===== config.mk =====
export PLATFORM = ihp-sg13g2
export DESIGN_NAME = pg_serial_adder
export DESIGN_NICKNAME = d
export VERILOG_FILES = /design/src/rtl/pg_defs.sv /design/src/rtl/pg_digit.sv /design/src/rtl/pg_serial_adder.sv
export SDC_FILE = /design/constraint.sdc
export NUM_CORES = 1
export LEC_CHECK = 0
export ABC_AREA = 1
export BUFFER_PORTS_ARGS = -buffer_cell sg13g2_buf_2
export CAP_MARGIN = 25
export CORE_UTILIZATION = 45
export CTS_BUF_LIST = sg13g2_buf_2 sg13g2_buf_4 sg13g2_buf_8
export CTS_CLUSTER_DIAMETER = 60
export DETAILED_ROUTE_END_ITERATION = 12
export MAX_ROUTING_LAYER = Metal4
export PLACE_DENSITY = 0.76
export SKIP_LAST_GASP = 1
export SYNTH_ARGS = -nofsm -noshare
export SYNTH_HDL_FRONTEND = slang
export SYNTH_SLANG_ARGS = --single-unit

===== constraint.sdc =====
create_clock -name clk -period 2.3 [get_ports clk]
set_input_delay 0.345 -clock clk [delete_from_list [all_inputs] [get_ports clk]]
set_output_delay 0.345 -clock clk [all_outputs]
set_load 0.02 [all_outputs]

===== src/rtl/pg_defs.sv =====
// Shared definitions for the digit-serial P/G adder.
// State encoding, default geometry and width helpers.
package pg_defs;

    typedef enum logic [1:0] {
        IDLE = 2'd0,
        RUN  = 2'd1,
        DONE = 2'd2
    } state_e;

    localparam int DEF_WIDTH = 16;
    localparam int DEF_DIGIT = 4;

    function automatic int num_digits(input int w, input int d);
        return w / d;
    endfunction

    function automatic int cnt_width(input int n);
        return (n <= 1) ? 1 : $clog2(n);
    endfunction

endpackage


===== src/rtl/pg_digit.sv =====
// One DIGIT-bit slice: per-bit P/G, ripple carry, digit P/G.
// Purely combinational; the parent owns all state.
module pg_digit
    import pg_defs::*;
#(
    parameter int DIGIT = DEF_DIGIT
) (
    input  logic [DIGIT-1:0] a_i,
    input  logic [DIGIT-1:0] b_i,
    input  logic             cin_i,
    output logic [DIGIT-1:0] s_o,
    output logic             cout_o,
    output logic             c_msb_in_o,
    output logic             p_d_o,
    output logic             g_d_o
);

    logic [DIGIT-1:0] p;
    logic [DIGIT-1:0] g;
    logic [DIGIT:0]   c;
    logic             gz;

    assign p = a_i ^ b_i;
    assign g = a_i & b_i;

    // Ripple the slice carry; gz is the same chain seeded with 0.
    always_comb begin
        c    = '0;
        gz   = 1'b0;
        c[0] = cin_i;
        for (int j = 0; j < DIGIT; j++) begin
            c[j+1] = g[j] | (p[j] & c[j]);
            gz     = g[j] | (p[j] & gz);
        end
    end

    assign s_o        = p ^ c[DIGIT-1:0];
    assign cout_o     = c[DIGIT];
    assign c_msb_in_o = c[DIGIT-1];
    assign p_d_o      = &p;
    assign g_d_o      = gz;

endmodule


===== src/rtl/pg_serial_adder.sv =====
// Digit-serial add/sub producing P/G with a registered carry.
// Optional group P/G outputs: define PG_GROUP_OUT_EN.
module pg_serial_adder
    import pg_defs::*;
#(
    parameter int WIDTH = DEF_WIDTH,
    parameter int DIGIT = DEF_DIGIT
) (
    input  logic             clk,
    input  logic             rst,
    input  logic             start,
    input  logic             sub,
    input  logic [WIDTH-1:0] a,
    input  logic [WIDTH-1:0] b,
    output logic             busy,
    output logic             done,
    output logic [WIDTH-1:0] sum,
    output logic             cout,
    output logic             overflow,
    output logic             grp_p,
    output logic             grp_g
);

    localparam int NUM_DIGITS = num_digits(WIDTH, DIGIT);
    localparam int CW         = cnt_width(NUM_DIGITS);
    localparam logic [CW-1:0] LAST = CW'(NUM_DIGITS - 1);

    state_e           state_q, state_d;
    logic [WIDTH-1:0] op_a_q, op_a_d;
    logic [WIDTH-1:0] op_b_q, op_b_d;
    logic [WIDTH-1:0] sum_q, sum_d;
    logic [CW-1:0]    cnt_q, cnt_d;
    logic             carry_q, carry_d;
    logic             cout_q, cout_d;
    logic             ovf_q, ovf_d;

    logic [DIGIT-1:0] dig_s;
    logic             dig_c;
    logic             dig_cm;
    logic             dig_p;
    logic             dig_g;
    logic             accept;
    logic             last;

    assign accept = (state_q == IDLE) && start;
    assign last   = (state_q == RUN) && (cnt_q == LAST);

    pg_digit #(
        .DIGIT(DIGIT)
    ) u_digit (
        .a_i       (op_a_q[cnt_q*DIGIT +: DIGIT]),
        .b_i       (op_b_q[cnt_q*DIGIT +: DIGIT]),
        .cin_i     (carry_q),
        .s_o       (dig_s),
        .cout_o    (dig_c),
        .c_msb_in_o(dig_cm),
        .p_d_o     (dig_p),
        .g_d_o     (dig_g)
    );

    // Next state and datapath: latch on accept, one digit per RUN cycle.
    always_comb begin
        state_d = state_q;
        op_a_d  = op_a_q;
        op_b_d  = op_b_q;
        sum_d   = sum_q;
        cnt_d   = cnt_q;
        carry_d = carry_q;
        cout_d  = cout_q;
        ovf_d   = ovf_q;
        unique case (state_q)
            IDLE: begin
                if (start) begin
                    op_a_d  = a;
                    op_b_d  = sub ? ~b : b;
                    carry_d = sub;
                    cnt_d   = '0;
                    sum_d   = '0;
                    state_d = RUN;
                end
            end
            RUN: begin
                sum_d[cnt_q*DIGIT +: DIGIT] = dig_s;
                carry_d = dig_c;
                if (cnt_q == LAST) begin
                    cnt_d   = '0;
                    cout_d  = dig_c;
                    ovf_d   = dig_cm ^ dig_c;
                    state_d = DONE;
                end else begin
                    cnt_d = cnt_q + CW'(1);
                end
            end
            DONE: begin
                state_d = IDLE;
            end
            default: begin
                state_d = IDLE;
            end
        endcase
    end

    // State and datapath registers; reset discards any partial result.
    always_ff @(posedge clk or posedge rst) begin
        if (rst) begin
            state_q <= IDLE;
            op_a_q  <= '0;
            op_b_q  <= '0;
            sum_q   <= '0;
            cnt_q   <= '0;
            carry_q <= 1'b0;
            cout_q  <= 1'b0;
            ovf_q   <= 1'b0;
        end else begin
            state_q <= state_d;
            op_a_q  <= op_a_d;
            op_b_q  <= op_b_d;
            sum_q   <= sum_d;
            cnt_q   <= cnt_d;
            carry_q <= carry_d;
            cout_q  <= cout_d;
            ovf_q   <= ovf_d;
        end
    end

    assign busy     = (state_q == RUN);
    assign done     = (state_q == DONE);
    assign sum      = sum_q;
    assign cout     = cout_q;
    assign overflow = ovf_q;

`ifdef PG_GROUP_OUT_EN
    logic pacc_q, pacc_d;
    logic gacc_q, gacc_d;
    logic gp_q, gp_d;
    logic gg_q, gg_d;

    // Fold digit P/G into word group P/G; publish on the last digit.
    always_comb begin
        pacc_d = pacc_q;
        gacc_d = gacc_q;
        gp_d   = gp_q;
        gg_d   = gg_q;
        if (accept) begin
            pacc_d = 1'b1;
            gacc_d = 1'b0;
            gp_d   = 1'b0;
            gg_d   = 1'b0;
        end else if (state_q == RUN) begin
            pacc_d = pacc_q & dig_p;
            gacc_d = dig_g | (dig_p & gacc_q);
            if (last) begin
                gp_d = pacc_d;
                gg_d = gacc_d;
            end
        end
    end

    // Group accumulator and output registers.
    always_ff @(posedge clk or posedge rst) begin
        if (rst) begin
            pacc_q <= 1'b0;
            gacc_q <= 1'b0;
            gp_q   <= 1'b0;
            gg_q   <= 1'b0;
        end else begin
            pacc_q <= pacc_d;
            gacc_q <= gacc_d;
            gp_q   <= gp_d;
            gg_q   <= gg_d;
        end
    end

    assign grp_p = gp_q;
    assign grp_g = gg_q;
`else
    logic unused_pg;
    assign unused_pg = dig_p ^ dig_g ^ accept ^ last;
    assign grp_p     = 1'b0;
    assign grp_g     = 1'b0;
`endif

endmodule


==> metrics.log, run 1 <==
INFO  metric crit-reg2reg-capture = sum[3]
INFO  metric synthMostInstantiatedCell = sg13g2_nand2_1
INFO  metric yosys_register_bits = between 50 and 60
INFO  metric synthMuxAreaShare = 0.0484
INFO  metric numClockSinks = 55
INFO  metric pin_count = 58
INFO  metric setup_slack = between 0.7 and 0.8 ns
INFO  metric drc_errors = 0
INFO  metric via_count = around 2000
INFO  metric grt_setup_unrepaired = no
INFO  metric cts_setup_buffers = 0
INFO  metric synthesized_area_fraction_occupied_by_xor_and_xnor_cells = 0.0625
INFO  metric post-synth-top-area-cell = sg13g2_dfrbpq_1
INFO  metric fin_crit = 1.57 ns
INFO  metric finalHoldViolCount = 0
INFO  metric cp-start-kind = flip-flop
INFO  metric routability_congestion_estimate = 0.603
INFO  metric fanout_violations = 0
INFO  metric start_util = 0.461
INFO  metric yosys-top-cells-count = sg13g2_nand2_1, sg13g2_dfrbpq_1, sg13g2_o21ai_1
INFO  metric min_path_type = input pin to flip-flop
INFO  metric synthFlopType = sg13g2_dfrbpq_1
INFO  metric reg2regPathDepth = 12
INFO  metric pwr-share-clk = 0.090
INFO  metric share_of_synthesized_cell_area_in_and_or_nand_and_nor_gates = 0.195
INFO  metric detail_route.first_pass.iterations = 4
INFO  metric fin_tns_setup = 0 ns
INFO  metric critical_path_required = 2.42 ns
INFO  metric overflow_left_after_global_routing = 0
INFO  metric timing.max_slew.rel_slack = 0.877
INFO  metric wl_per_cell = 24.0 um
INFO  metric routed-wl-metal4 = 149 um
INFO  metric power.density_cell_area = 684 nW/um^2
INFO  metric syn-instance-count = approximately 290
INFO  metric vdd_ir_drop_max = around 5.8 mV
INFO  metric main_combinational_cell_family_by_area_after_synthesis = simple AND/OR/NAND/NOR gates
INFO  metric number_of_buffers_on_the_longest_clock_path = 2
INFO  metric route.metal3.wl = 3790 um
INFO  metric status = finished clean
INFO  metric synth_compound_area_frac = 0.0874
INFO  metric finalSetupViolCount = 0
INFO  metric cell_internal_pwr = 2550 uW
INFO  metric power_switching = 1230 uW
INFO  metric highest_layer = Metal4
INFO  metric antenna_found_initial = 0
INFO  metric tap_cell_count = 0
INFO  metric preCtsSetupSlack = ~0.73 ns
INFO  metric grt_first_pass_wirelength = 13800 um
INFO  metric synth_top_area_frac = 0.552
INFO  metric floorplan.die_area = roughly 19000 sq um
INFO  metric power_frac_seq = 0.539
INFO  metric post_drt_via_cell_ratio = ~5.5
INFO  metric min_path_cells = 3
INFO  metric chipHeight = 139 um
INFO  metric ctsHoldBuffers = 0
INFO  metric clock_skew = 0.00880 ns
INFO  metric holdPathEnd = op_a_q[15]
INFO  metric final_layout_size_suffix_gt1_frac = 0.209
INFO  metric crit_type = flip-flop to flip-flop
INFO  metric cellLeakagePower = 0.339 uW
INFO  metric arrival = between 1.5 and 2 ns
INFO  metric r2r-start = cnt_q[1]
INFO  metric area_growth_syn_to_layout = 13.5%
INFO  metric cts.root.buffer_cell = sg13g2_buf_4
INFO  metric synthDistinctLibCells = 24
INFO  metric n_antenna_cell = 0
INFO  metric drt-initial-drc-count = 77
INFO  metric cp_max_fo = 7
INFO  metric finalMaxSlewViolations = 0
INFO  metric largest_cells_by_area_after_synthesis = sg13g2_dfrbpq_1, sg13g2_nand2_1, sg13g2_o21ai_1, sg13g2_xnor2_1, sg13g2_mux2_1
INFO  metric post_detailed_route_count_of_antenna_violating_nets = 0
INFO  metric postSynthAreaPerCell = roughly 17 sq um
INFO  metric synth.yosys.warnings = 1
INFO  metric worst_skew_pair.late_latency = 0.24 ns
INFO  metric fp.coreArea = 10600 sq um
INFO  metric buffer_ports.inserted = 55
INFO  metric via_count_of_the_first_global_routing_pass = 2227
INFO  metric rrSetupSlack = 0.73 ns
INFO  metric totalWireLength = 8740 um
INFO  metric setup.worst_path.end_class = flip-flop
INFO  metric worstHoldStart = a[15]
INFO  metric worst_setup_hold_path_clk_slew = 0.05 ns
INFO  metric tritoncts = done
INFO  metric detail_route.wirelength.metal2 = about 4800 um
INFO  metric seq_area_frac_synth = 0.552
INFO  metric cts_htree_levels = 3
INFO  metric proportion_of_power_drawn_by_combinational_gates = 0.371
INFO  metric post_synth_instance_area = 4880 sq um
INFO  metric cts.repair.resized = 0
INFO  metric die-width = 139 um
INFO  metric drv.max_cap_violation_count = 0
INFO  metric num-nets-final = 401
INFO  metric grt_max_degree = 9
INFO  metric groute.usage.overall = 0.0880
INFO  metric worstMarginPinSlew = 0.307 ns
INFO  metric max_clock_freq = 638 MHz
INFO  metric core.rowCount = 27
INFO  metric period_utilization_post_route = 0.682
INFO  metric cts-buffers-inserted = 9
INFO  metric detailed_place_hpwl = 7060 um
INFO  metric power_switching_share = 0.325
-- power groups by stage --
stage | combinational [uW] | clock, uW | sequential [uW]
after floorplan | 1020 | 0 | 2070
after detailed placement | 1400 | 0 | 2060
final | 1400 | 341 | 2040
after global placement | 1380 | 0 | 2060
after global routing | 1570 | 383 | 2080
after CTS | 1410 | 352 | 2050
-- metrics by stage --
stage / instance area [sq um] / hold slack [ns] / power (uW) / util / instances
final: 5540 / 0.284 / 3790 / 0.523 / 364
after global routing: 5540 / 0.254 / 4030 / 0.523 / 364
after CTS: 5540 / 0.271 / 3810 / 0.523 / 364
after detailed placement: 5400 / 0.282 / 3470 / 0.510 / 354
after global placement: 5400 / 0.281 / 3440 / 0.510 / 354
after floorplan: 4880 / 0.268 / 3080 / - / 289
-- layer usage --
metal / global-route usage / vias to the layer above
Metal1: - / 1127
Metal5: - / -
Metal3: 0.0995 / 24
Metal2: 0.161 / 869
Metal4: 0 / 0
-- cell families (layout without fill, tap and decap cells) --
kind of cell / after synthesis / in the layout
and+or+nand+nor: 121 / 121
DFF: 55 / 55
AOI/OAI and AO/OA: 45 / 45
buffers and inverters: 32 / 107
xor gates and xnor gates: 21 / 21
muxes: 13 / 13
other: 1 / 2
-- sequential cells by signal, summed over array words and instances (netlist names) --
name and flops:
cout 1, op_b_q 16, carry_q 1, cnt_q 2, overflow 1, sum 16, state_q 2, op_a_q 16
-- worst max-delay path: stages (launching register included) --
cell and delay (ns):
sg13g2_dfrbpq_1 0.24, sg13g2_buf_1 0.18, sg13g2_nand2_2 0.11, sg13g2_inv_2 0.08, sg13g2_nand2_1 0.06, sg13g2_o21ai_1 0.05, sg13g2_nor2_1 0.06, sg13g2_xnor2_1 0.13
sg13g2_o21ai_1 0.18, sg13g2_nand2_2 0.10, sg13g2_nand3_1 0.11, sg13g2_nand3_1 0.11, sg13g2_nand2_1 0.04
-- area by class of cell --
| type | instances | area (sq um) |
|---|---|---|
| clock buffers | 9 | 131 |
| clock inverters | 1 | 5.44 |
| fillers | 619 | 5040 |
| inverters | 21 | 123 |
| multi-input cells | 200 | 1920 |
| flip-flops and latches | 55 | 2690 |
| tie cells | 2 | 14.5 |
| repair buffers | 76 | 651 |
-- worst max-delay path by stage --
stage	from	endpoint	depth (start not counted)
after floorplan	rst	carry_q	1
after global placement	start	op_a_q[6]	7
after detailed placement	start	op_a_q[11]	7
final	cnt_q[1]	sum[3]	12
after global routing	cnt_q[1]	sum[7]	12
after CTS	cnt_q[1]	sum[3]	11
-- layout by cell type (no fill, tap or decap) --
cell / netlist / routed
sg13g2_buf_4: 0 / 9
sg13g2_nor2_1: 22 / 22
sg13g2_nand2_2: 5 / 5
sg13g2_a21oi_2: 1 / 1
sg13g2_xor2_1: 3 / 3
sg13g2_tielo: 1 / 2
sg13g2_xnor2_1: 18 / 18
sg13g2_nor3_1: 1 / 1
sg13g2_a22oi_1: 4 / 4
sg13g2_nor2b_1: 1 / 1
sg13g2_inv_1: 18 / 19
sg13g2_a21oi_1: 8 / 8
sg13g2_buf_1: 9 / 21
sg13g2_mux2_1: 13 / 13
sg13g2_nand3_1: 19 / 19
sg13g2_dfrbpq_1: 55 / 55
sg13g2_a221oi_1: 1 / 1
sg13g2_inv_4: 1 / 1
sg13g2_nand2_1: 67 / 67
sg13g2_nor2_2: 3 / 3
sg13g2_nand2b_1: 3 / 3
sg13g2_inv_2: 2 / 2
sg13g2_o21ai_1: 31 / 31
sg13g2_buf_2: 0 / 55
No activity file was read; power rests on OpenSTA's default activity.
==> run 2: changes to the inputs <==
- ABC_AREA: 1 -> 0
- PLACE_DENSITY: 0.76 -> 0.78
- clock period: 2.3 -> 1.28 ns (I/O delays scaled with it)
==> metrics.log, run 2 <==
INFO  metric cp_max_fo = 7
INFO  metric via_count_of_the_first_global_routing_pass = 2399
INFO  metric cts-buffers-inserted = 9
INFO  metric vdd_ir_drop_max = about 14 mV
INFO  metric share_of_synthesized_cell_area_in_and_or_nand_and_nor_gates = 0.161
INFO  metric post_synth_instance_area = 5240 sq um
INFO  metric tap_cell_count = 0
INFO  metric clock_skew = 0.00628 ns
INFO  metric final_design_area_no_fill = about 6000 sq um
INFO  metric fp.coreArea = around 11000 sq um
INFO  metric drt-initial-drc-count = 119
INFO  metric n_antenna_cell = 0
INFO  metric arrival = 1.37 ns
INFO  metric numClockSinks = 55
INFO  metric cts_htree_levels = 3
INFO  metric postSynthAreaPerCell = 19.3 sq um
INFO  metric cp-start-kind = flip-flop
INFO  metric groute.usage.overall = 0.0887
INFO  metric count_of_placed_standard_cells_in_the_final_layout_fillers_left_out = between 300 and 400
INFO  metric synthMuxAreaShare = 0.114
INFO  metric die-width = 143 um
INFO  metric rrSetupSlack = 0.02 ns
INFO  metric fin_crit = around 1.3 ns
INFO  metric power_total = 7920 uW
INFO  metric area_growth_syn_to_layout = 17.1%
INFO  metric cellLeakagePower = 0.361 uW
INFO  metric max_clock_freq = 794 MHz
INFO  metric routability_congestion_estimate = 0.636
INFO  metric synth_compound_area_frac = 0.0855
INFO  metric seq_area_frac_synth = 0.514
INFO  metric yosys_register_bits = 55
INFO  metric finalMaxSlewViolations = 0
INFO  metric synthMostInstantiatedCell = sg13g2_dfrbpq_1
INFO  metric cts.root.buffer_cell = sg13g2_buf_4
INFO  metric power.density_cell_area = 1290 nW/um^2
INFO  metric fillerInstances = 648
INFO  metric ctsHoldBuffers = 0
INFO  metric post_detailed_route_count_of_antenna_violating_nets = 0
INFO  metric setup.worst_path.end_class = flip-flop
INFO  metric chipHeight = roughly 140 um
INFO  metric tritoncts = done
INFO  metric synth_top_area_frac = 0.514
INFO  metric pin_count = between 50 and 60
INFO  metric overflow_left_after_global_routing = 0
INFO  metric synthDistinctLibCells = 32
INFO  metric drc_errors = 0
INFO  metric worst_skew_pair.late_latency = 0.24 ns
INFO  metric period_utilization_post_route = 0.985
INFO  metric status = finished clean
INFO  metric timing.max_slew.rel_slack = 0.901
INFO  metric via_count = 2287
INFO  metric place_inst = 368
INFO  metric crit_type = flip-flop to flip-flop
INFO  metric fin_tns_setup = 0 ns
INFO  metric syn-instance-count = 272
INFO  metric largest_cells_by_area_after_synthesis = sg13g2_dfrbpq_1, sg13g2_o21ai_1, sg13g2_mux4_1, sg13g2_mux2_1, sg13g2_xnor2_1
INFO  metric worst_setup_hold_path_clk_slew = 0.05 ns
INFO  metric floorplan.die_area = 20400 sq um
INFO  metric mostFrequentLayoutCells = sg13g2_buf_2, sg13g2_dfrbpq_1, sg13g2_buf_1
INFO  metric grt_setup_unrepaired = yes
INFO  metric finalHoldViolCount = 0
INFO  metric fanout_violations = 0
INFO  metric final_common_cell = sg13g2_buf_2
INFO  metric num-nets-final = 417
INFO  metric main_combinational_cell_family_by_area_after_synthesis = simple AND/OR/NAND/NOR gates
INFO  metric totalWireLength = 9270 um
INFO  metric buffer_ports.inserted = 55
INFO  metric wl_per_cell = 24.4 um
INFO  metric finalSetupViolCount = 0
INFO  metric start_util = 0.461
INFO  metric antenna_found_initial = 0
INFO  metric yosys-top-cells-count = sg13g2_dfrbpq_1, sg13g2_o21ai_1, sg13g2_nand3_1
INFO  metric synthFlopType = sg13g2_dfrbpq_1
INFO  metric synthesized_area_fraction_occupied_by_xor_and_xnor_cells = 0.0609
INFO  metric detailed_place_hpwl = 7560 um
INFO  metric number_of_buffers_on_the_longest_clock_path = 2
INFO  metric detail_route.first_pass.iterations = 4
INFO  metric final_layout_size_suffix_gt1_frac = 0.237
INFO  metric core.rowCount = 28
INFO  metric critical_path_required = 1.39 ns
INFO  metric post_drt_via_cell_ratio = 6.02
INFO  metric min_path_type = input pin to flip-flop
INFO  metric synth.yosys.warnings = 1
INFO  metric grt_max_degree = 9
INFO  metric grt_first_pass_wirelength = 14600 um
INFO  metric worstMarginPinSlew = roughly 0.25 ns
INFO  metric drv.max_cap_violation_count = 0
INFO  metric post-synth-top-area-cell = sg13g2_dfrbpq_1
INFO  metric placedInstanceArea = a little under 6000 sq um
run 2: cell types whose count changed after synthesis, sizes merged, moves of 7 or more:
cell / previous run / this run
nand2: 72 / 24
nor2: 25 / 9
inv: 21 / 9
nand4: 0 / 12
buf: 11 / 21
o21ai: 31 / 40
mux4: 0 / 8
nand3: 19 / 27
nor3: 1 / 8
run 2: final timing paths:
kind,to,startpoint,depth (start not counted)
setup reg to reg,sum[3],cnt_q[0],6
max in group asynchronous,op_b_q[9],rst,4
hold reg to reg,op_b_q[9],op_b_q[9],2
min in group asynchronous,cnt_q[1],rst,2
hold / removal,op_a_q[0],a[0],2
setup / recovery,sum[3],cnt_q[0],6
run 2: final cells by class:
cell class	instances	area (sq um)	share of cell area
Clock buffer	9	131	0.0213
Clock inverter	1	5.44	0.000887
Sequential cell	55	2700	0.440
Multi-Input combinational cell	186	2220	0.361
Inverter	9	50.8	0.00828
Timing Repair Buffer	118	1020	0.167
Tie cell	2	14.5	0.00236
run 2: report_power, final:
part / internal (uW) / switching, uW
Combinational: 1630 / 1960
Sequential: 3430 / 293
Clock: 261 / 342
Total: 5330 / 2590
run 2: layer usage:
metal   track usage  wire length (um)  up-vias
Metal5            -                 0        -
Metal1            -                 -     1231
Metal2        0.151              4700     1010
Metal3        0.109              4360       46
Metal4            0               215        0
run 2: worst max-delay path, cell delays in order (launching register included):
cell and delay, ns:
sg13g2_dfrbpq_2 0.24, sg13g2_buf_4 0.14, sg13g2_mux4_1 0.16, sg13g2_a21oi_2 0.10, sg13g2_or3_1 0.18, sg13g2_or4_2 0.25, sg13g2_nand4_1 0.06
run 2: cell families after synthesis:
| group | count (synthesis) |
|---|---|
| buffers and inverters | 30 |
| xor gates and xnor gates | 22 |
| other | 1 |
| DFF | 55 |
| muxes | 24 |
| and+or+nand+nor | 92 |
| AOI/OAI and AO/OA | 48 |
run 2: metrics by stage:
step / setup WS (ns) / hold slack [ns] / util
floorplan: 0.0464 / 0.262 / -
global placement: -0.00631 / 0.273 / 0.524
detailed placement: -0.0707 / 0.278 / 0.524
CTS: 0.00180 / 0.127 / 0.537
global route: -0.0619 / 0.115 / 0.539
finish: 0.0198 / 0.142 / 0.539
run 2: repair_timing:
item                       CTS  global route
pin swaps                    0             9
setup endpoints to repair   15            15
setup buffers                0             2
resized for setup            5             6
==> run 3: changes to the inputs <==
- SYNTH_HIERARCHICAL: not set -> 1
==> metrics.log, run 3 <==
INFO  metric status = complete, but fails checks
INFO  metric violations_in_the_final_reports = negative setup slack
INFO  metric totalWireLength = 9210 um
INFO  metric groute.usage.overall = 0.0889
INFO  metric finalSetupViolCount = 15
INFO  metric fp.coreArea = 11300 sq um
INFO  metric final_design_area_no_fill = 6290 sq um
INFO  metric timing.max_slew.rel_slack = 0.916
INFO  metric area_growth_syn_to_layout = 21.0%
INFO  metric post_drt_via_cell_ratio = 5.75
INFO  metric finalMaxSlewViolations = 0
INFO  metric die-width = 142 um
INFO  metric drv.max_cap_violation_count = 0
INFO  metric clock_skew = 0.00622 ns
INFO  metric crit_type = flip-flop to flip-flop
INFO  metric worstMarginPinSlew = 0.210 ns
INFO  metric number_of_buffers_on_the_longest_clock_path = 2
INFO  metric antenna_found_initial = 0
INFO  metric grt_setup_unrepaired = yes
INFO  metric mostFrequentLayoutCells = sg13g2_buf_2, sg13g2_dfrbpq_1, sg13g2_mux2_1
INFO  metric finalHoldViolCount = 0
INFO  metric via_count_of_the_first_global_routing_pass = 2197
INFO  metric tritoncts = done
INFO  metric fanout_violations = 0
INFO  metric detailed_place_hpwl = 6990 um
INFO  metric final_common_cell = sg13g2_buf_2
INFO  metric start_util = 0.459
INFO  metric critical_path_required = 1.41 ns
INFO  metric ctsHoldBuffers = 0
INFO  metric syn-instance-count = 233
INFO  metric period_utilization_post_route = 1.15
INFO  metric post_detailed_route_count_of_antenna_violating_nets = 0
INFO  metric synth.yosys.warnings = 4
INFO  metric worst_setup_hold_path_clk_slew = roughly 0.050 ns
INFO  metric placedInstanceArea = 5920 sq um
INFO  metric chipHeight = 142 um
INFO  metric setup_slack = -0.197 ns
INFO  metric count_of_placed_standard_cells_in_the_final_layout_fillers_left_out = 351
INFO  metric arrival = ~1.6 ns
INFO  metric floorplan.die_area = 20300 sq um
INFO  metric tap_cell_count = 0
INFO  metric cp_max_fo = 4
INFO  metric fillerInstances = 590
INFO  metric max_clock_freq = 677 MHz
INFO  metric drt-initial-drc-count = 93
INFO  metric final_layout_size_suffix_gt1_frac = 0.316
INFO  metric cp-start-kind = flip-flop
INFO  metric buffer_ports.inserted = 55
INFO  metric place_inst = 322
INFO  metric drc_errors = 0
INFO  metric cts_htree_levels = 3
INFO  metric num-nets-final = 382
INFO  metric wl_per_cell = 26.2 um
INFO  metric core.rowCount = 28
INFO  metric via_count = 2018
INFO  metric pin_count = 58
INFO  metric overflow_left_after_global_routing = 0
INFO  metric detail_route.first_pass.iterations = 4
INFO  metric setup.worst_path.end_class = flip-flop
INFO  metric min_path_cells = 2
INFO  metric grt_first_pass_wirelength = around 14000 um
INFO  metric cts.root.buffer_cell = sg13g2_buf_4
INFO  metric min_path_type = input pin to flip-flop
INFO  metric numClockSinks = 55
INFO  metric fin_hold_ws = 0.137 ns
INFO  metric worst_skew_pair.late_latency = 0.24 ns
INFO  metric postSynthAreaPerCell = 22.3 sq um
INFO  metric cts-buffers-inserted = 9
INFO  metric reg2regPathDepth = 9
INFO  metric n_antenna_cell = 0
INFO  metric routability_congestion_estimate = 0.632
INFO  metric grt_max_degree = 9
INFO  metric post_synth_instance_area = 5200 sq um
INFO  metric fin_crit = 1.48 ns
run 3: layer usage:
metal / vias to the layer above / track usage / routed length (um)
Metal1: 1084 / - / -
Metal2: 885 / 0.152 / 4720
Metal3: 49 / 0.107 / 4250
Metal4: 0 / 0.00207 / 233
Metal5: - / - / 0
run 3: worst paths after layout:
path                            slack, ns  startpoint          to
min in group asynchronous            0.23         rst     carry_q
worst min register to register       0.32  op_b_q[13]  op_b_q[13]
max in group asynchronous            0.71         rst      sum[3]
worst max register to register      -0.20    cnt_q[0]    overflow
worst min-delay path                 0.14        a[0]   op_a_q[0]
worst max-delay path                -0.20    cnt_q[0]    overflow
run 3: layout make-up:
cell class,count,area (sq um),area share
inverters,22,125,0.0199
clock buffers,15,185,0.0294
tie cells,2,14.5,0.00231
flip-flops and latches,55,2700,0.429
multi-input cells,138,2150,0.342
clock inverters,1,5.44,0.000866
repair buffers,118,1110,0.176
run 3: worst max-delay path, stage by stage (launching register included):
cell,delay [ns]
sg13g2_dfrbpq_2,0.23
sg13g2_mux4_1,0.23
sg13g2_buf_1,0.11
sg13g2_nand2_1,0.16
sg13g2_a21oi_2,0.14
sg13g2_buf_1,0.10
sg13g2_nor4_2,0.04
sg13g2_nor3_2,0.14
sg13g2_xor2_1,0.13
sg13g2_mux2_1,0.10
run 3: per-stage QoR:
| stage | setup TNS [ns] | utilization | worst slack [ns] |
|---|---|---|---|
| after floorplan | -1.41 | - | -0.196 |
| after global placement | -0.772 | 0.522 | -0.114 |
| after detailed placement | -1.61 | 0.522 | -0.187 |
| after CTS | -1.78 | 0.546 | -0.161 |
| after global routing | -3.36 | 0.555 | -0.273 |
| final | -2.21 | 0.555 | -0.197 |
run 3: repair_timing:
item,in CTS,in global routing
pin swaps,5,8
cloned,0,0
setup buffers,8,7
endpoints found under the setup margin,15,27
resized for setup,5,11
Power of run 3 is not shown: default switching activity piles up to over one toggle a cycle in this logic, so the estimate is an artifact.
